$ cat src/rtl/branch_resolve_unit_pkg.sv
// Shared constants for the branch resolve unit: fall-through PC increment
// and the layout of a queued branch entry {pred, pc, target}.
package branch_resolve_unit_pkg;

   // Sequential fetch advances by one 32-bit instruction.
   localparam int unsigned PC_INC = 4;

   // Entry is {pred, pc, target}: target in the low PC_W bits, pc above it,
   // pred in the single top bit.
   function automatic int unsigned entry_w(input int unsigned pc_w);
      return 1 + 2 * pc_w;
   endfunction

   function automatic int unsigned tgt_ofs(input int unsigned pc_w);
      return 0 * pc_w;
   endfunction

   function automatic int unsigned pc_ofs(input int unsigned pc_w);
      return pc_w;
   endfunction

   function automatic int unsigned pred_ofs(input int unsigned pc_w);
      return 2 * pc_w;
   endfunction

endpackage

$ cat src/rtl/brq_fifo.sv
// In-order circular queue of in-flight branches.
// Ports: push_i/data_i enqueue, pop_i dequeues the head, clear_i empties the
// queue (wins over push and pop), full_o/empty_o status, head_o oldest entry.
module brq_fifo
   import branch_resolve_unit_pkg::*;
#(
   parameter int unsigned DEPTH = 4,
   parameter int unsigned W     = 65
) (
   input  logic         clk_i,
   input  logic         rst_i,
   input  logic         push_i,
   input  logic         pop_i,
   input  logic         clear_i,
   input  logic [W-1:0] data_i,
   output logic         full_o,
   output logic         empty_o,
   output logic [W-1:0] head_o
);

   localparam int unsigned AW = $clog2(DEPTH);
   localparam int unsigned PW = AW + 1;

   // Pointers carry one extra wrap bit so full and empty are distinguishable.
   logic [PW-1:0] wr_q, wr_d;
   logic [PW-1:0] rd_q, rd_d;
   logic [PW-1:0] count;
   logic [W-1:0]  mem_q [DEPTH];

   logic do_push;
   logic do_pop;

   assign count   = wr_q - rd_q;
   assign full_o  = (count == PW'(DEPTH));
   assign empty_o = (count == '0);
   assign head_o  = mem_q[rd_q[AW-1:0]];

   assign do_push = push_i && !full_o && !clear_i;
   assign do_pop  = pop_i && !empty_o && !clear_i;

   // Next pointer values; clear resets both pointers.
   always_comb begin
      wr_d = wr_q;
      rd_d = rd_q;
      if (clear_i) begin
         wr_d = '0;
         rd_d = '0;
      end else begin
         if (do_push) wr_d = wr_q + PW'(1);
         if (do_pop)  rd_d = rd_q + PW'(1);
      end
   end

   // Pointer registers.
   always_ff @(posedge clk_i or negedge rst_i) begin
      if (!rst_i) begin
         wr_q <= '0;
         rd_q <= '0;
      end else begin
         wr_q <= wr_d;
         rd_q <= rd_d;
      end
   end

   // Entry storage; contents are only meaningful between rd and wr.
   always_ff @(posedge clk_i) begin
      if (do_push) mem_q[wr_q[AW-1:0]] <= data_i;
   end

endmodule

$ cat src/rtl/branch_resolve_unit.sv
// Branch resolve unit: queues predicted branches from IF, compares each with
// its EX outcome, and drives predictor update, flush and redirect PC.
// Ports: issue_* from IF (stall_o back-pressure), resolve_* from EX,
// update_o/result_o to the predictor, flush_o/redirect_pc_o to fetch,
// err_o sticky resolve-without-branch error, branch/mispredict counters.
module branch_resolve_unit
   import branch_resolve_unit_pkg::*;
#(
   parameter int unsigned DEPTH = 4,
   parameter int unsigned PC_W  = 32,
   parameter int unsigned CNT_W = 32
) (
   input  logic             clk_i,
   input  logic             rst_i,
   input  logic             issue_valid_i,
   input  logic             issue_pred_i,
   input  logic [PC_W-1:0]  issue_pc_i,
   input  logic [PC_W-1:0]  issue_target_i,
   output logic             stall_o,
   input  logic             resolve_valid_i,
   input  logic             resolve_taken_i,
   output logic             update_o,
   output logic             result_o,
   output logic             flush_o,
   output logic [PC_W-1:0]  redirect_pc_o,
   output logic             err_o,
   output logic [CNT_W-1:0] branch_cnt_o,
   output logic [CNT_W-1:0] mispred_cnt_o
);

   localparam int unsigned EW    = entry_w(PC_W);
   localparam int unsigned T_OFS = tgt_ofs(PC_W);
   localparam int unsigned P_OFS = pc_ofs(PC_W);
   localparam int unsigned D_OFS = pred_ofs(PC_W);

   logic            full;
   logic            empty;
   logic [EW-1:0]   head;
   logic            head_pred;
   logic [PC_W-1:0] head_pc;
   logic [PC_W-1:0] head_tgt;
   logic            pop;
   logic            mis;
   logic            push;

   logic             update_q,   update_d;
   logic             result_q,   result_d;
   logic             flush_q,    flush_d;
   logic [PC_W-1:0]  redirect_q, redirect_d;
   logic             err_q,      err_d;
   logic [CNT_W-1:0] bcnt_q,     bcnt_d;
   logic [CNT_W-1:0] mcnt_q,     mcnt_d;

   assign head_pred = head[D_OFS];
   assign head_pc   = head[P_OFS +: PC_W];
   assign head_tgt  = head[T_OFS +: PC_W];

   // A mispredict flushes everything younger, including a same-cycle issue.
   assign pop  = resolve_valid_i && !empty;
   assign mis  = pop && (head_pred != resolve_taken_i);
   assign push = issue_valid_i && !full && !mis;

   assign stall_o = full;

   brq_fifo #(
      .DEPTH (DEPTH),
      .W     (EW)
   ) u_fifo (
      .clk_i   (clk_i),
      .rst_i   (rst_i),
      .push_i  (push),
      .pop_i   (pop),
      .clear_i (mis),
      .data_i  ({issue_pred_i, issue_pc_i, issue_target_i}),
      .full_o  (full),
      .empty_o (empty),
      .head_o  (head)
   );

   // Resolve outcome, redirect and counter updates.
   always_comb begin
      update_d   = pop;
      result_d   = result_q;
      flush_d    = mis;
      redirect_d = redirect_q;
      err_d      = err_q;
      bcnt_d     = bcnt_q;
      mcnt_d     = mcnt_q;
      if (pop) begin
         result_d = resolve_taken_i;
         bcnt_d   = bcnt_q + CNT_W'(1);
      end
      if (mis) begin
         redirect_d = resolve_taken_i ? head_tgt : head_pc + PC_W'(PC_INC);
         mcnt_d     = mcnt_q + CNT_W'(1);
      end
      if (resolve_valid_i && empty) err_d = 1'b1;
   end

   // Output and counter registers.
   always_ff @(posedge clk_i or negedge rst_i) begin
      if (!rst_i) begin
         update_q   <= 1'b0;
         result_q   <= 1'b0;
         flush_q    <= 1'b0;
         redirect_q <= '0;
         err_q      <= 1'b0;
         bcnt_q     <= '0;
         mcnt_q     <= '0;
      end else begin
         update_q   <= update_d;
         result_q   <= result_d;
         flush_q    <= flush_d;
         redirect_q <= redirect_d;
         err_q      <= err_d;
         bcnt_q     <= bcnt_d;
         mcnt_q     <= mcnt_d;
      end
   end

   assign update_o      = update_q;
   assign result_o      = result_q;
   assign flush_o       = flush_q;
   assign redirect_pc_o = redirect_q;
   assign err_o         = err_q;
   assign branch_cnt_o  = bcnt_q;
   assign mispred_cnt_o = mcnt_q;

endmodule

$ cat config.mk
export PLATFORM = asap7
export DESIGN_NAME = branch_resolve_unit
export DESIGN_NICKNAME = d
export VERILOG_FILES = /design/src/rtl/branch_resolve_unit_pkg.sv /design/src/rtl/brq_fifo.sv /design/src/rtl/branch_resolve_unit.sv
export SDC_FILE = /design/constraint.sdc
export NUM_CORES = 1
export LEC_CHECK = 0
export ABC_CLOCK_PERIOD_IN_PS = 1670
export BUFFER_PORTS_ARGS = -buffer_cell BUFx2_ASAP7_75t_R
export CORE_UTILIZATION = 55
export CORNER = WC
export DETAILED_ROUTE_END_ITERATION = 8
export PLACE_DENSITY = 0.73
export REMOVE_ABC_BUFFERS = 1
export SETUP_SLACK_MARGIN = 50.0
export SYNTH_ARGS = -nofsm -noshare
export SYNTH_HDL_FRONTEND = slang
export SYNTH_HIERARCHICAL = 1
export SYNTH_MINIMUM_KEEP_SIZE = 0
export SYNTH_SLANG_ARGS = --single-unit
export TNS_END_PERCENT = 20
$ cat constraint.sdc
# times in ps, capacitances in fF
create_clock -name clk_i -period 1670 [get_ports clk_i]
set_input_delay 83.5 -clock clk_i [delete_from_list [all_inputs] [get_ports clk_i]]
set_output_delay 83.5 -clock clk_i [all_outputs]
set_load 1 [all_outputs]
$ cat asap7_excerpts/config.mk
# Excerpt of asap7/config.mk
# A value set with ?= is a default, which the design's own settings replace.
export DONT_USE_CELLS          = *x1p*_ASAP7* *xp*_ASAP7*
export DONT_USE_CELLS          += SDF* ICG*
export MIN_ROUTING_LAYER       ?= M2
export MIN_CLK_ROUTING_LAYER   ?= M4
export MAX_ROUTING_LAYER       ?= M7
$ cat asap7_excerpts/tech.lef
# Excerpt of asap7/lef/asap7_tech_1x_201209.lef
LAYER M1
  TYPE ROUTING ;
  DIRECTION VERTICAL ;
  PITCH 0.036 ;
  WIDTH 0.018 ;
END M1
LAYER M2
  TYPE ROUTING ;
  DIRECTION HORIZONTAL ;
  WIDTH 0.018 ;
  PITCH 0.045 0.036 ;
END M2
LAYER M3
  TYPE ROUTING ;
  DIRECTION VERTICAL ;
  PITCH 0.036 ;
  WIDTH 0.018 ;
END M3
LAYER M4
  TYPE ROUTING ;
  DIRECTION HORIZONTAL ;
  PITCH 0.048 ;
  WIDTH 0.024 ;
END M4
LAYER M5
  TYPE ROUTING ;
  DIRECTION VERTICAL ;
  PITCH 0.048 ;
  WIDTH 0.024 ;
END M5
LAYER M6
  TYPE ROUTING ;
  DIRECTION HORIZONTAL ;
  PITCH 0.064 ;
  WIDTH 0.032 ;
END M6
LAYER M7
  TYPE ROUTING ;
  DIRECTION VERTICAL ;
  PITCH 0.064 ;
  WIDTH 0.032 ;
  TYPE ROUTING ;
  DIRECTION VERTICAL ;
END M7
# Excerpt of asap7/lef/asap7sc7p5t_28_R_1x_220121a.lef
SITE asap7sc7p5t
  CLASS CORE ;
  SIZE 0.054 BY 0.270 ;
END asap7sc7p5t
$ cat asap7_excerpts/setRC.tcl
# Excerpt of asap7/setRC.tcl
# kohm/um and fF/um, for estimates until the routed wires are extracted.
set_layer_rc -layer M2 -resistance 4.62311E-02 -capacitance 1.84542E-01
set_layer_rc -layer M3 -resistance 3.63251E-02 -capacitance 1.53955E-01
set_layer_rc -layer M4 -resistance 2.03083E-02 -capacitance 1.89434E-01
set_layer_rc -layer M5 -resistance 1.93005E-02 -capacitance 1.71593E-01
set_layer_rc -layer M6 -resistance 1.18619E-02 -capacitance 1.76146E-01
set_layer_rc -layer M7 -resistance 1.25311E-02 -capacitance 1.47030E-01
set_wire_rc -signal -resistance 3.23151E-02 -capacitance 1.73323E-01
set_wire_rc -clock -resistance 5.13971E-02 -capacitance 1.44549E-01
$ cat asap7_excerpts/cells.lib
/* An excerpt, not the whole library; the values are those that the flow read. Cells: for some kinds
   of gate, the type with the most total area after synthesis of the first run. It also covers part
   of the worst setup path after layout of the first run. Delay tables are given for some arcs of
   that path, cut to the rows and columns near its slews and loads. Further tables are examples,
   with their first few index points only. All files have the units and conditions of the first.
   Other cells, attributes and tables are omitted. */
/* asap7/lib/NLDM/asap7sc7p5t_AO_RVT_SS_nldm_211120.lib.gz */
library (asap7sc7p5t_AO_RVT_SS_nldm_211120) {
  delay_model : table_lookup;
  capacitive_load_unit (1,ff);
  leakage_power_unit : "1pW";
  time_unit : "1ps";
  voltage_unit : "1V";
  nom_temperature : 100;
  nom_voltage : 0.63;
  operating_conditions (PVT_0P63V_100C) {
    process : 1;
    temperature : 100;
    voltage : 0.63;
  }
  power_lut_template (power_template_7x7_x1) {
    variable_1 : input_transition_time;
    variable_2 : total_output_net_capacitance;
  }
  cell (AOI21x1_ASAP7_75t_R) {
    area : 0.11664;
    leakage_power () {
      value : 1808.77;
    }
    pin (Y) {
      direction : output;
      function : "(!A1 * !B) + (!A2 * !B)";
      internal_power () {
        related_pin : "B";
        when : "(!A1 * !A2)";
        rise_power (power_template_7x7_x1) {
          index_1 ("5, 10");
          index_2 ("0.36, 0.72");
          values ( \
            "0.200652, 0.203109", \
            "0.197194, 0.198497" \
          );
        }
      }
    }
    pin (A1) {
      direction : input;
      capacitance : 1.02945;
    }
    pin (A2) {
      direction : input;
      capacitance : 0.885352;
    }
    pin (B) {
      direction : input;
      capacitance : 1.06635;
    }
  }
}
/* asap7/lib/NLDM/asap7sc7p5t_INVBUF_RVT_SS_nldm_220122.lib.gz */
library (asap7sc7p5t_INVBUF_RVT_SS_nldm_211120) {
  lu_table_template (delay_template_7x7_x1) {
    variable_1 : input_net_transition;
    variable_2 : total_output_net_capacitance;
  }
  cell (BUFx5_ASAP7_75t_R) {
    area : 0.11664;
    pin (Y) {
      direction : output;
      function : "A";
      timing () {
        related_pin : "A";
        timing_sense : positive_unate;
        timing_type : combinational;
        cell_rise (delay_template_7x7_x1) {
          index_1 ("20, 40, 80, 160, 320");
          index_2 ("23.04, 46.08, 92.16");
          values ( \
            "62.3633, 92.3516, 151.897", \
            "69.5564, 99.6593, 159.125", \
            "82.1981, 112.096, 171.504", \
            "99.8449, 129.812, 189.369", \
            "124.484, 154.519, 213.86" \
          );
        }
      }
    }
    pin (A) {
      direction : input;
      capacitance : 0.587514;
    }
  }
  cell (INVx1_ASAP7_75t_R) {
    area : 0.04374;
    leakage_power () {
      value : 707.158;
    }
    pin (Y) {
      direction : output;
      function : "!A";
    }
    pin (A) {
      direction : input;
      capacitance : 0.578766;
    }
  }
}
/* asap7/lib/NLDM/asap7sc7p5t_OA_RVT_SS_nldm_211120.lib.gz */
library (asap7sc7p5t_OA_RVT_SS_nldm_211120) {
  lu_table_template (delay_template_7x7_x1) {
    variable_1 : input_net_transition;
    variable_2 : total_output_net_capacitance;
  }
  cell (OA211x2_ASAP7_75t_R) {
    area : 0.11664;
    leakage_power () {
      value : 2244.72;
    }
    pin (Y) {
      direction : output;
      function : "(A1 * B * C) + (A2 * B * C)";
    }
    pin (A1) {
      direction : input;
      capacitance : 0.452518;
    }
    pin (A2) {
      direction : input;
      capacitance : 0.481403;
    }
    pin (B) {
      direction : input;
      capacitance : 0.364942;
    }
    pin (C) {
      direction : input;
      capacitance : 0.375156;
    }
  }
  cell (OAI21x1_ASAP7_75t_R) {
    area : 0.11664;
    pin (Y) {
      direction : output;
      function : "(!A1 * !A2) + (!B)";
      timing () {
        related_pin : "A2";
        timing_sense : negative_unate;
        timing_type : combinational;
        cell_rise (delay_template_7x7_x1) {
          index_1 ("40, 80, 160, 320");
          index_2 ("0.72, 1.44");
          values ( \
            "23.016, 28.2691", \
            "28.5238, 35.1494", \
            "35.9965, 44.2445", \
            "45.8572, 56.72" \
          );
        }
      }
    }
    pin (A1) {
      direction : input;
      capacitance : 1.02824;
    }
    pin (A2) {
      direction : input;
      capacitance : 0.874367;
    }
    pin (B) {
      direction : input;
      capacitance : 1.16756;
    }
  }
}
/* asap7/lib/NLDM/asap7sc7p5t_SEQ_RVT_SS_nldm_220123.lib */
library (asap7sc7p5t_SEQ_RVT_SS_nldm_220123) {
  power_lut_template (passive_power_template_7x1) {
    variable_1 : input_transition_time;
  }
  cell (DFFHQNx1_ASAP7_75t_R) {
    area : 0.2916;
    leakage_power () {
      value : 3148.24;
    }
    pin (QN) {
      direction : output;
      function : "IQN";
    }
    pin (CLK) {
      direction : input;
      capacitance : 0.446638;
      internal_power () {
        when : "(!D * !QN)";
        fall_power (passive_power_template_7x1) {
          index_1 ("5, 10, 20");
          values ( \
            "0.451302, 0.449199, 0.445102" \
          );
        }
      }
    }
    pin (D) {
      direction : input;
      capacitance : 0.524726;
    }
    ff (IQN,IQNN) {
      clocked_on : "CLK";
      next_state : "!D";
    }
  }
}
/* asap7/lib/NLDM/asap7sc7p5t_SIMPLE_RVT_SS_nldm_211120.lib.gz */
library (asap7sc7p5t_SIMPLE_RVT_SS_nldm_211120) {
  lu_table_template (delay_template_7x7_x1) {
    variable_1 : input_net_transition;
    variable_2 : total_output_net_capacitance;
  }
  cell (AND4x1_ASAP7_75t_R) {
    area : 0.10206;
    pin (Y) {
      direction : output;
      function : "(A * B * C * D)";
      timing () {
        related_pin : "D";
        timing_sense : positive_unate;
        timing_type : combinational;
        cell_rise (delay_template_7x7_x1) {
          index_1 ("40, 80, 160");
          index_2 ("5.76, 11.52, 23.04");
          values ( \
            "86.797, 124.097, 197.876", \
            "92.7274, 130.075, 203.869", \
            "101.987, 139.692, 213.554" \
          );
        }
      }
    }
    pin (A) {
      direction : input;
      capacitance : 0.553061;
    }
    pin (B) {
      direction : input;
      capacitance : 0.510941;
    }
    pin (C) {
      direction : input;
      capacitance : 0.507309;
    }
    pin (D) {
      direction : input;
      capacitance : 0.526481;
    }
  }
  cell (OR3x1_ASAP7_75t_R) {
    area : 0.08748;
    pin (Y) {
      direction : output;
      function : "(A) + (B) + (C)";
      timing () {
        related_pin : "C";
        timing_sense : positive_unate;
        timing_type : combinational;
        cell_rise (delay_template_7x7_x1) {
          index_1 ("40, 80");
          index_2 ("1.44, 2.88, 5.76");
          values ( \
            "36.9696, 46.4907, 65.1122", \
            "45.4454, 54.9813, 73.7287" \
          );
        }
      }
    }
    pin (A) {
      direction : input;
      capacitance : 0.549179;
    }
    pin (B) {
      direction : input;
      capacitance : 0.510903;
    }
    pin (C) {
      direction : input;
      capacitance : 0.511424;
    }
  }
  cell (XNOR2x2_ASAP7_75t_R) {
    area : 0.16038;
    leakage_power () {
      value : 3279.96;
    }
    pin (Y) {
      direction : output;
      function : "(A * B) + (!A * !B)";
    }
    pin (A) {
      direction : input;
      capacitance : 0.902191;
    }
    pin (B) {
      direction : input;
      capacitance : 0.858791;
    }
  }
}
* Cells and area after synthesis of the first run, for the excerpt's cell types *
instances and area
  cell                           number  area of all instances (um^2)
  DFFHQNx1                       260     75.816
  AOI21x1                        265     30.910
  XNOR2x2                        72      11.547
  OA211x2                        76      8.865
  INVx1                          196     8.573
  OAI21x1                        73      8.515
  OR3x1                          43      3.762
  AND4x1                         23      2.347
  types not in the excerpt (27)  910     118.360
  total                          1918    268.695

* Cell delays on the worst setup path of the routed design of the first run *
Extracted parasitics: loads include the wires, and delays are computed at the effective capacitance, not at the whole load.

launch
  kind = reg2reg
  launch clock arrival = 135.1 ps

arcs
  cell         pins       edge in and out  input wire delay (ps)  slew at the input (ps)  fanout  output load (fF)  arc delay (ps)  output arrival (ps)
  DFFASRHQNx1  CLK -> QN  rise -> rise     0.0                    23.1                    2       1.34              89.0            224.1
  BUFx5        A -> Y     rise -> rise     0.1                    39.6                    80      64.20             98.7            322.9
  INVx4        A -> Y     rise -> fall     17.4                   222.1                   23      28.76             103.2           443.5
  OAI21x1      A2 -> Y    fall -> rise     5.2                    132.8                   1       0.59              32.0            480.7
  AO21x1       A2 -> Y    rise -> rise     0.0                    41.3                    1       1.47              40.5            521.2
  XNOR2x1      B -> Y     rise -> rise     0.1                    31.0                    2       1.25              36.7            558.0
  OR3x1        C -> Y     rise -> rise     0.1                    56.5                    2       1.70              42.1            600.2
  BUFx2        A -> Y     rise -> rise     0.1                    31.2                    34      30.59             122.3           722.6
  AND3x1       C -> Y     rise -> rise     1.9                    240.0                   7       4.47              91.5            816.0
  AND4x1       D -> Y     rise -> rise     0.4                    77.1                    12      12.48             135.1           951.6
  BUFx5        A -> Y     rise -> rise     1.3                    194.3                   55      66.10             149.6           1102.6
  AOI21x1      A2 -> Y    rise -> fall     25.5                   229.1                   1       0.60              35.1            1163.2
  AO21x2       B -> Y     fall -> fall     0.0                    57.2                    1       0.55              47.2            1210.4

end of the path
  data arrival time = 1210.5 ps
  data required time = 1797.2 ps
  path slack = 586.7 ps

==> results, run 1 <==
- Walking the worst path, the cells encountered are BUFx5, INVx4, OAI21x1, AO21x1, XNOR2x1, OR3x1, BUFx2, AND3x1, AND4x1, BUFx5, AOI21x1, AO21x2.
- The chip width is 24.1 um.
- The share of synthesized area in the top cell type comes to 0.282.
- After floorplanning, the core was divided into roughly 80 placement rows.
- Summed over all layers, the routed wires come to 5.58 mm.
- Clock skew on the completed layout was measured at roughly 17 ps.
- TritonCTS built the clock tree.
- Clock-pin slew was measured on the worst setup and hold paths at 23 ps.
- The min-delay analysis places its worst path in the category in2async.
- The first global-routing pass estimated 8.68 mm of wire.
- The remaining antenna violation count is 0.
- The distinct cell type count after synthesis is 35.
- The critical-path cell with the highest stage delay is BUFx5.
- Entering global routing, the biggest net connects between 80 and 90 pins.
- The element type at the critical path start is a flop.
- The number of cells on the worst reg-to-reg path is 12.
- Counting along the longest clock path gives a buffer depth of 3.
- The ratio of cells with drive above 1 in the final layout is 0.302.
- The vertical die dimension is 24.1 um.
- The worst register-to-register path begins at u_fifo/rd_q[1].
- The net count of the finished layout is 2215.
- The post-CTS setup-driven buffer insertion count is 0.
- For this run, the register share of the synthesized area comes to 0.432.
- The root buffer cell is BUFx8.
- The floorplan core area is around 480 um^2.
- CTS built an H-tree with a depth of 1.
- The analysis attributes to cell leakage a power of 2950 nW.
- The data required time at the worst endpoint is 1797 ps.
- The amount of wire on M4 after detailed routing is 510 um.
- The placed cell count is 2216.
- The minimum clock period is about 1100 ps.
- The clock latency on the worst-skew pair is 139 ps.
- The initial DRC count is 448.
- The maximum net fanout on the critical path is 80.
- The number of buffer cells added on primary ports is 170.
- The final instance area is 291 um^2.
- The average wire per cell in the routed design is 2.40 um.
- Across every metal layer, demand over resource in global routing totals 0.113.
- The critical path is of the reg2reg type.
- The post-CTS resize count is 0.
- The number of hold-slack violations in the final timing report is 0.
- The type of destination of the critical path is a flop.
- The repair_antennas step left the layout with diodes totalling 0.
- The power density relative to cell area is 3860 nW/um^2.
- After synthesis, the mean cell area works out to 0.140 um^2.
- The flop-to-flop setup slack is between 500 and 600 ps.
- The area enclosed by the die boundary is a little under 600 um^2.
- The routed length on M2 is 2.15 mm.
- The largest delay contributor family on the critical path is buffers and inverters.
- For this configuration, the core starts out at a cell density of 0.558.
- The number of filler cells placed in the layout is 2438.
- The reported max-cap violation count is 0.
- The number of pins with negative max-slew slack in the final report is 0.
- The sum of overflow across all layers after global routing is 0.
- Sorting the synthesized cells by how often they occur yields 265 x AOI21x1, 260 x DFFHQNx1, 242 x AO21x1.
- Before antenna repair, the detailed router went through 4 iterations.
- From synthesis to final layout, the design area changed by 8.35%.
- The critical path data arrival time is 1210 ps.
- The highest routed metal layer is M5.
- Of all flip-flops after synthesis, the portion carrying an async set or reset was 0.290.
- The number of global-route vias before repair is 16500.
- The cell that appears most often on the critical path is BUFx5.
- The part of the cycle the worst path needs is 0.649.
- The mapped cell area is 269 um^2.
- Setup violations remaining at the end of the flow were counted as 0.
- During synthesis, Yosys emitted a total of 33 warnings.
- The run finished with clean final reports.
- The headroom to the max-slew limit is 0.0793.
- The count of placed standard cells in the final layout, fillers left out is 2323.
- The maximum vdd ir drop is 0.00253 V.
- Summed over all nets, the half-perimeter wirelength after detailed placement is ~3.5 mm.
- Ranked by total cell area, the synthesized netlist is headed by DFFHQNx1 28%, DFFASRHQNx1 15%, AOI21x1 12%, AO21x1 7.9%, XNOR2x2 4.3%.
- In this run, CTS created clock tree buffers numbering 22.
- The routed layout has 18300 vias.
- The delay contributed by the slowest stage of the critical path is 150 ps.
- The combined buffer and inverter count along the critical path is 4.
- The instance area after placement is 277 um^2.
- During I/O placement, the number of pins put on the boundary was 171.
- The actual slew at the worst max-slew pin is 295 ps.
- The count of unresolved DRC violations after routing is 0.
- Detailed routing placed a total of about 2.8 mm of wire on M3.
- The capture point of the worst reg-to-reg path is u_fifo/mem_q[1][8].
- Synthesis handed over a netlist of 1918 instances.
- The congestion estimate from routability-driven global placement came to between 0.5 and 0.6.
- The cell with the most instances after synthesis is AOI21x1.
- The cell type contributing the most total cell area after synthesis is DFFHQNx1.
- Counting every sink on the clock net gives approximately 370.
- The number of buffers inserted by hold repair at cts is 67.
- The most used flip-flop cell after synthesis is DFFHQNx1.
- Setup repair after global routing left no endpoint under its margin.
- Using the TritonRoute via totals, the vias-per-cell ratio works out to 7.86.
- The synthesis-stage register bit count is 366.
- Based on the critical path, the design can be clocked at up to 923 MHz.
==> flip-flops by register name, summed over array words and instances, names as in the netlist <==
name / count
u_fifo/wr_q: 3
err_o: 1
mispred_cnt_o: 32
result_o: 1
branch_cnt_o: 32
u_fifo/rd_q: 3
flush_o: 1
update_o: 1
redirect_pc_o: 32
u_fifo/mem_q: 260
==> how the worst max path moves through the flow <==
stage | to | startpoint | slack, ps | cells past startpoint
final | u_fifo/mem_q[1][8] | u_fifo/rd_q[1] | 587 | 12
after global routing | u_fifo/mem_q[1][7] | u_fifo/rd_q[1] | 551 | 12
after CTS | u_fifo/mem_q[1][1] | u_fifo/rd_q[1] | 590 | 12
after detailed placement | u_fifo/mem_q[1][8] | u_fifo/rd_q[1] | 601 | 12
after global placement | u_fifo/mem_q[1][6] | u_fifo/rd_q[1] | 606 | 12
after floorplan | u_fifo/mem_q[1][0] | u_fifo/rd_q[1] | -2296 | 8
==> kinds of logic (layout without fill, tap and decap cells) <==
group           after synthesis  after routing  share of synthesized area
compound gates              784            784                      0.314
flops                       366            366                      0.432
buf+inv                     352            491                     0.0887
simple gates                324            324                      0.111
xor+xnor                     90             90                     0.0544
other cells                   2            106                   0.000326
==> per-stage QoR <==
step | setup TNS (ps) | hold WS [ps] | total power [mW] | util | setup WS [ps]
global placement | 0 | 84.6 | 0.965 | 0.575 | 606
floorplan | -657633 | 55.3 | 0.952 | - | -2296
finish | 0 | 4.39 | 1.12 | 0.604 | 587
global route | 0 | 3.18 | 1.16 | 0.604 | 551
CTS | 0 | 3.20 | 1.12 | 0.604 | 590
detailed placement | 0 | 85.6 | 0.973 | 0.575 | 601
==> worst register-to-register path, delay by kind of cell (launching register included) <==
kind	cells	stage delay, ps
AOI/OAI and AO/OA	4	186
xor gates and xnor gates	1	37
buffers and inverters	4	493
DFF	1	89
and+or+nand+nor	3	271
==> layer usage <==
layer	up-vias	global-route usage
M1	6863	-
M2	10200	0.276
M3	1068	0.234
M4	131	0.0216
M5	0	0.0188
M6	0	0
M7	-	0
==> final cells by class <==
type                    count  area (um^2)  share of cell area
inverters                 197         8.75              0.0300
clock inverters             7         1.14             0.00391
multi-input cells        1198          129               0.442
clock buffers              33         7.98              0.0274
well taps                 162         4.72              0.0162
tie cells                 106         4.64              0.0159
flip-flops and latches    366          116               0.398
repair buffers            254         19.1              0.0657
==> layout by cell type, fill, tap and decap left out, types with 72 or more instances in the layout <==
cell type,instances
NAND2x1,76
TIEHIx1,106
OAI21x1,73
OR2x2,73
BUFx2,242
AO21x2,99
AOI21x1,265
DFFHQNx1,260
AO21x1,242
DFFASRHQNx1,106
XNOR2x2,72
OA211x2,76
INVx1,192
==> where the power goes <==
| group | internal [mW] | switching, mW | total [mW] |
|---|---|---|---|
| combinational | 0.260 | 0.263 | 0.525 |
| sequential | 0.372 | 0.0736 | 0.446 |
| clock | 0.0795 | 0.0732 | 0.153 |
| total | 0.712 | 0.409 | 1.12 |
No activity file was read; power rests on OpenSTA's default activity.
==> run 2, diff against run 1 <==
--- a/config.mk
+++ b/config.mk
@@ -5,12 +5,12 @@
 export SDC_FILE = /design/constraint.sdc
 export NUM_CORES = 1
 export LEC_CHECK = 0
-export ABC_CLOCK_PERIOD_IN_PS = 1670
+export ABC_CLOCK_PERIOD_IN_PS = 880
 export BUFFER_PORTS_ARGS = -buffer_cell BUFx2_ASAP7_75t_R
 export CORE_UTILIZATION = 55
 export CORNER = WC
 export DETAILED_ROUTE_END_ITERATION = 8
-export PLACE_DENSITY = 0.73
+export PLACE_DENSITY = 0.76
 export REMOVE_ABC_BUFFERS = 1
 export SETUP_SLACK_MARGIN = 50.0
 export SYNTH_ARGS = -nofsm -noshare
==> constraint.sdc (replaced) <==
# times in ps, capacitances in fF
create_clock -name clk_i -period 880 [get_ports clk_i]
set_input_delay 44 -clock clk_i [delete_from_list [all_inputs] [get_ports clk_i]]
set_output_delay 44 -clock clk_i [all_outputs]
set_load 1 [all_outputs]
==> results, run 2 (synthesis gave the netlist of run 1 again) <==
- The number of hold-slack violations in the final timing report is 3 (+3).
- The routed length on M2 was 2.17 mm (+0.70%).
- The class of the worst hold path is in2async.
- The weighted congestion at the end of routability-driven global placement is 0.554 (+0.51%).
- The reported max-cap violation count is 0 (unchanged).
- The maximum vdd ir drop is 0.00412 V (+63%).
- The run finished, with violations left.
- The clock sink count is 366 (unchanged).
- The antenna cell count is 0 (unchanged).
- The critical path data arrival time is 912 ps (-299 ps).
- Setup repair after global routing left no endpoint under its margin.
- The average wire per cell in the routed design is 2.32 um (-3.6%).
- The leakage power of the design is 3110 nW (+5.5%).
- The minimum clock period is 794 ps (-289 ps).
- The maximum number of pins on one net before global-route repair came to 94 (+16%).
- The total CTS buffers is 22 (unchanged).
- The area enclosed by the die boundary is 581 um^2 (unchanged).
- Broken down by cell family, the worst path's largest delay share belongs to buffers and inverters.
- The part of the cycle the worst path needs came to 0.902 (+0.254).
- The delay contributed by the slowest stage of the critical path was 128 ps (-22 ps).
- The number of nets at the end of the flow is 2352 (+6.2%).
- The critical path is of the reg2reg type.
- The headroom to the max-slew limit is -0.0507 (-0.130).
- The overall via count from detail_route is 18700 (+2.6%).
- The total global-route track usage is 0.115 (+0.00257).
- TritonCTS built the clock tree.
- The worst setup path is captured at a flop.
- The chip width is 24.1 um (unchanged).
- The number of standard-cell rows in the floorplan came to 81 (unchanged).
- The post-detailed-placement half-perimeter wirelength is 3.58 mm (+2.6%).
- The count of unresolved DRC violations after routing is 0 (unchanged).
- The initial standard-cell utilization of the core is 0.558 (unchanged).
- The clock latency on the worst-skew pair is 135 ps (-4 ps).
- The largest buffer count on any clock path is 3 (unchanged).
- The instance area after placement is 278 um^2 (+0.19%).
- The remaining antenna violation count is 0 (unchanged).
- The floorplan core area is 482 um^2 (unchanged).
- The worst hold slack after final layout is -1.52 ps (-5.91 ps).
- The number of global-route vias before repair came to 17300 (+5.1%).
- Walking the worst path, the cells encountered are BUFx2, AO21x1, XNOR2x1, OR3x1, INVx2, INVx1, AND4x1, BUFx5, AOI21x1, AO21x2.
- The number of buffer cells added on primary ports is 170 (unchanged).
- The area added between synthesis and finish is 12.4%.
- The post-detailed-routing wire length was 5.70 mm (+2.1%).
- The fmax is 1260 MHz (+36%).
- The sum of overflow across all layers after global routing is 0 (unchanged).
- The amount of wire on M4 after detailed routing was 573 um (+12%).
- The final setup skew is 15.4 ps (-2.02 ps).
- The via density per instance is 7.62 (-3.1%).
- The root buffer cell is BUFx8.
- The initial DRC count came to 320 (-29%).
- In the layout the commonest cells are 377 x BUFx2, 265 x AOI21x1, 260 x DFFHQNx1.
- The final instance area is 302 um^2 (+3.7%).
- The combined buffer and inverter count along the critical path is 4 (unchanged).
- The ratio of cells with drive above 1 in the final layout is 0.343 (+0.0413).
- The total power is 2.18 mW (+94%).
- The worst setup path is launched from a flop.
- The sequential cell area is 116 um^2 (unchanged).
- For this design, the slowest cell found on the critical path is BUFx5.
- The data required time at the worst endpoint is 998 ps (-799 ps).
- The global-route wire length before repair is 8.94 mm (+2.9%).
- The maximum net fanout on the critical path is 65 (-19%).
- The actual slew at the worst max-slew pin was 336 ps (+41.6 ps).
- The vertical die dimension is 24.1 um (unchanged).
- The top-level I/O count was 171 (unchanged).
- The power density relative to cell area was 7210 nW/um^2 (+87%).
- The final reports fail on negative hold slack, max-slew violations.
- The number of filler cells placed in the layout is 2411 (-1.1%).
- The area used by multi-input combinational logic was 129 um^2 (unchanged).
- The first-pass detailed-route iteration total was 4 (unchanged).
- The post-CTS clock slew at the launch and capture registers of the worst setup and hold paths was 23 ps (about the same).
- The setup violation total in the final timing report is 0 (unchanged).
- The number of flip-flops under the largest register name is 260 (unchanged).
- The most frequent standard cell in the layout excluding fill and tap cells is BUFx2.
- The number of pins with negative max-slew slack in the final report was 33 (+33).
- The routed length on M3 is 2.83 mm (+1.7%).
- The H-tree depth is 1 (unchanged).
-- run 2: changes by cell type in the layout (fill, tap and decap cells not counted), sizes merged --
cell     delta
BUF       +136
CKINVDC     -1
INV         +1
-- run 2: path summary, 6_finish.rpt --
check	from	endpoint	slack [ps]	depth (start not counted)
max	u_fifo/rd_q[0]	u_fifo/mem_q[2][50]	86	10
min	rst_i	mispred_cnt_o[30]	-2	4
max reg2reg	u_fifo/rd_q[0]	u_fifo/mem_q[2][50]	86	10
min reg2reg	redirect_pc_o[2]	redirect_pc_o[2]	84	1
max in group asynchronous	rst_i	branch_cnt_o[9]	783	4
min in group clk_i	issue_target_i[31]	u_fifo/mem_q[1][31]	4	4
-- run 2: cell type report --
| cell class | instances | area share |
|---|---|---|
| clock buffers | 32 | 0.0289 |
| multi-input cells | 1198 | 0.426 |
| inverters | 197 | 0.0290 |
| well taps | 162 | 0.0156 |
| clock inverters | 7 | 0.00299 |
| repair buffers | 391 | 0.0975 |
| tie cells | 106 | 0.0154 |
| flip-flops and latches | 366 | 0.384 |
-- run 2: per-stage QoR --
stage | util | setup TNS [ps] | instances | setup WS [ps] | hold slack (ps)
2_1_floorplan | - | -939564 | 1867 | -3086 | 15.8
5_1_grt | 0.627 | 0 | 2459 | 62.2 | -0.596
3_5_place_dp | 0.576 | 0 | 2222 | 94.7 | 84.7
6_report | 0.627 | 0 | 2459 | 86.0 | -1.52
3_3_place_gp | 0.576 | 0 | 2222 | 105 | 84.8
4_1_cts | 0.623 | 0 | 2436 | 62.3 | 0.0747
-- run 2: where the power goes --
group	total (mW)	switching [mW]	internal (mW)
registers	0.848	0.141	0.705
clock network	0.305	0.138	0.167
logic	1.02	0.506	0.515
total	2.18	0.785	1.39
-- run 2: per-layer routing --
layer,global-route usage,vias up,share of wire
M7,0,-,0
M4,0.0217,126,0.10
M5,0.0191,2,0.022
M1,-,7136,-
M6,0,0,0
M3,0.240,1122,0.50
M2,0.281,10400,0.38
-- run 2: tightest hold or removal path, cell delays in order --
cell,delay [ps]
BUFx2,19
BUFx2,23
BUFx5,30
BUFx8,64
-- run 2: what timing repair did --
item,CTS,global route
setup buffers,0,2
hold endpoints to repair,333,34
hold buffers,175,21
endpoints found under the setup margin,0,54
==> run 3, diff against run 2 <==
--- a/config.mk
+++ b/config.mk
@@ -7,6 +7,7 @@
 export LEC_CHECK = 0
 export ABC_CLOCK_PERIOD_IN_PS = 880
 export BUFFER_PORTS_ARGS = -buffer_cell BUFx2_ASAP7_75t_R
+export CORE_ASPECT_RATIO = 0.5
 export CORE_UTILIZATION = 55
 export CORNER = WC
 export DETAILED_ROUTE_END_ITERATION = 8
==> results, run 3 (synthesis gave the netlist of run 1 again) <==
- The routed length on M2 is 2.14 mm (-1.4%).
- The number of global-route vias before repair is 16800 (-2.6%).
- The vertical die dimension is 17.6 um (-27%).
- The largest delay contributor family on the critical path is buffers and inverters.
- The initial DRC count is 429 (+34%).
- The setup violation total in the final timing report was 0 (unchanged).
- The largest buffer count on any clock path is 3 (unchanged).
- The flow ran to the end, and the final reports show no timing, DRC or antenna violations.
- The most numerous cell on the critical path is AO21x1.
- The routed length on M3 is 2.81 mm (-0.88%).
- TritonCTS built the clock tree.
- The H-tree depth is 1 (unchanged).
- For this design, the slowest cell found on the critical path is DFFASRHQNx1.
- The total global-route track usage was 0.115 (-0.000386).
- The number of pins with negative max-slew slack in the final report is 0 (-100%).
- The overall via count from detail_route is 19000 (+1.3%).
- The minimum clock period is 804 ps (+9.92 ps).
- The amount of wire on M4 after detailed routing was 577 um (+0.70%).
- The worst setup slack before clock tree synthesis came to 115 ps (+20.4 ps).
- The cell depth of the worst setup path is 12 (+2).
- The clock latency on the worst-skew pair is 136 ps (about the same).
- The critical path is of the reg2reg type.
- The count of unresolved DRC violations after routing is 0 (unchanged).
- The top cell types in the final layout, fill and taps aside, are 369 x BUFx2, 265 x AOI21x1, 260 x DFFHQNx1.
- The reported max-cap violation count is 0 (unchanged).
- The antenna cell count is 0 (unchanged).
- The maximum number of pins on one net before global-route repair was 79 (-16%).
- The floorplan core area came to 480 um^2 (-0.31%).
- The number of cells on the worst reg-to-reg path was 12 (+2).
- The area enclosed by the die boundary is 586 um^2 (+0.93%).
- The number of buffer cells added on primary ports came to 170 (unchanged).
- The actual slew at the worst max-slew pin is 279 ps (-57.0 ps).
- The ratio of cells with drive above 1 in the final layout is 0.338 (-0.00476).
- STA classifies the critical path startpoint as a flop.
- The maximum net fanout on the critical path came to 65 (unchanged).
- The post-CTS clock slew at the launch and capture registers of the worst setup and hold paths is 28 ps (+5 ps).
- The via density per instance was 7.83 (+2.7%).
- The post-detailed-placement half-perimeter wirelength was 3.40 mm (-5.0%).
- The core utilization of the finished layout is 0.624 (-0.00322).
- The number of flip-flops under the largest register name was 260 (unchanged).
- The post-CTS setup-driven buffer insertion count is 0 (unchanged).
- The number of standard-cell rows in the floorplan is 57 (-30%).
- The number of nets at the end of the flow is 2339 (-0.55%).
- The fmax is 1240 MHz (-1.2%).
- Walking the worst path, the cells encountered are INVx4, OAI21x1, AO21x1, XNOR2x1, OR3x1, INVx2, INVx1, AND3x1, BUFx6f, AOI21x1, AO21x1, BUFx2.
- The weighted congestion at the end of routability-driven global placement came to 0.569 (+2.7%).
- The cell sitting at the root of the clock tree is a BUFx8.
- The class of the worst hold path is in2reg.
- The part of the cycle the worst path needs is 0.914 (+0.0113).
- The sum of overflow across all layers after global routing is 0 (unchanged).
- The library cell used most frequently in the layout, excluding fill and tap cells, is BUFx2.
- The first-pass detailed-route iteration total came to 4 (unchanged).
- The total CTS buffers is 19 (-14%).
- The post-route worst setup slack is 76.1 ps (-9.92 ps).
- The average wire per cell in the routed design was 2.34 um (+1.1%).
- The power density relative to cell area was 7170 nW/um^2 (-0.50%).
- The startpoint of the most critical register-to-register path is u_fifo/rd_q[1].
- The final setup skew was 17.4 ps (+1.97 ps).
- The critical path data arrival time is 925 ps (+13 ps).
- The clock sink count was 366 (unchanged).
- The combined buffer and inverter count along the critical path is 5 (+1).
- Setup repair after global routing left no endpoint under its margin.
- The flop-to-flop setup slack came to 76 ps (-10 ps).
- The delay contributed by the slowest stage of the critical path came to 143 ps (+16 ps).
- The remaining antenna violation count is 0 (unchanged).
- The initial standard-cell utilization of the core is 0.559 (+0.00173).
- The destination of the worst hold path is u_fifo/mem_q[0][8].
- The maximum vdd ir drop was 0.00378 V (-8.2%).
- The data required time at the worst endpoint is 1001 ps (+3 ps).
- The area growth from synthesis to layout is 11.5%.
- In this run the critical register-to-register path is captured at u_fifo/mem_q[3][36].
- The top-level I/O count is 171 (unchanged).
- The start point of the worst min-delay path is issue_target_i[8].
- The post-detailed-routing wire length is 5.68 mm (-0.30%).
- The global-route wire length before repair was 8.80 mm (-1.6%).
- The number of cells on the worst hold path is 4.
- The number of hold-slack violations in the final timing report was 0 (-3).
- The headroom to the max-slew limit was 0.127 (+0.178).
- The type of destination of the critical path is a flop.
- The chip width is 33.3 um (+38%).
- The leakage power of the design is 3080 nW (-0.98%).
==> run 3: what timing repair did <==
action / 4_1_cts / 5_1_grt
hold endpoints to repair: 339 / 28
hold buffers: 166 / 18
endpoints found under the setup margin: 0 / 0
==> run 3: how the worst max path moves through the flow <==
stage / from / end / slack (ps)
2_1_floorplan: u_fifo/rd_q[1] / u_fifo/mem_q[1][0] / -3086
3_3_place_gp: u_fifo/rd_q[1] / redirect_pc_o[25] / 123
3_5_place_dp: u_fifo/rd_q[1] / redirect_pc_o[25] / 115
4_1_cts: u_fifo/rd_q[1] / redirect_pc_o[25] / 102
5_1_grt: u_fifo/rd_q[1] / u_fifo/mem_q[1][20] / 58
6_report: u_fifo/rd_q[1] / u_fifo/mem_q[3][36] / 76
==> run 3: layout make-up <==
class / count / area, um^2
fill: 2461 / 181
multi-input combinational: 1198 / 129
sequential: 366 / 116
timing repair buffer: 381 / 28.8
inverter: 197 / 8.72
clock buffer: 30 / 7.77
tie: 106 / 4.64
tap: 143 / 4.17
clock inverter: 4 / 0.642
==> run 3: power breakdown <==
| part | switching [mW] | internal [mW] |
|---|---|---|
| clock network | 0.135 | 0.148 |
| logic | 0.505 | 0.512 |
| registers | 0.141 | 0.705 |
| total | 0.780 | 1.36 |
==> run 3: per-layer routing <==
| layer | GRT usage | share of wire |
|---|---|---|
| M5 | 0.0209 | 0.028 |
| M7 | 0 | 0 |
| M4 | 0.0191 | 0.10 |
| M3 | 0.239 | 0.49 |
| M6 | 0 | 0 |
| M2 | 0.280 | 0.38 |
==> run 3: per-stage QoR <==
stage / instance area, um^2 / setup TNS (ps) / instances / power, mW / hold WS [ps]
after global placement: 278 / 0 / 2207 / 1.83 / 83.8
after global routing: 300 / 0 / 2425 / 2.22 / 0.162
after detailed placement: 278 / 0 / 2207 / 1.85 / 84.6
after floorplan: 258 / -939564 / 1867 / 1.76 / 15.8
after CTS: 298 / 0 / 2407 / 2.14 / 0.103
final: 300 / 0 / 2425 / 2.15 / 3.41
==> run 3: worst reg2reg max path: cells and delay by family (launching register included) <==
family	cells	stage delay, ps
xor+xnor	1	36
simple gates	2	114
compound gates	4	188
flops	1	143
buf+inv	5	313
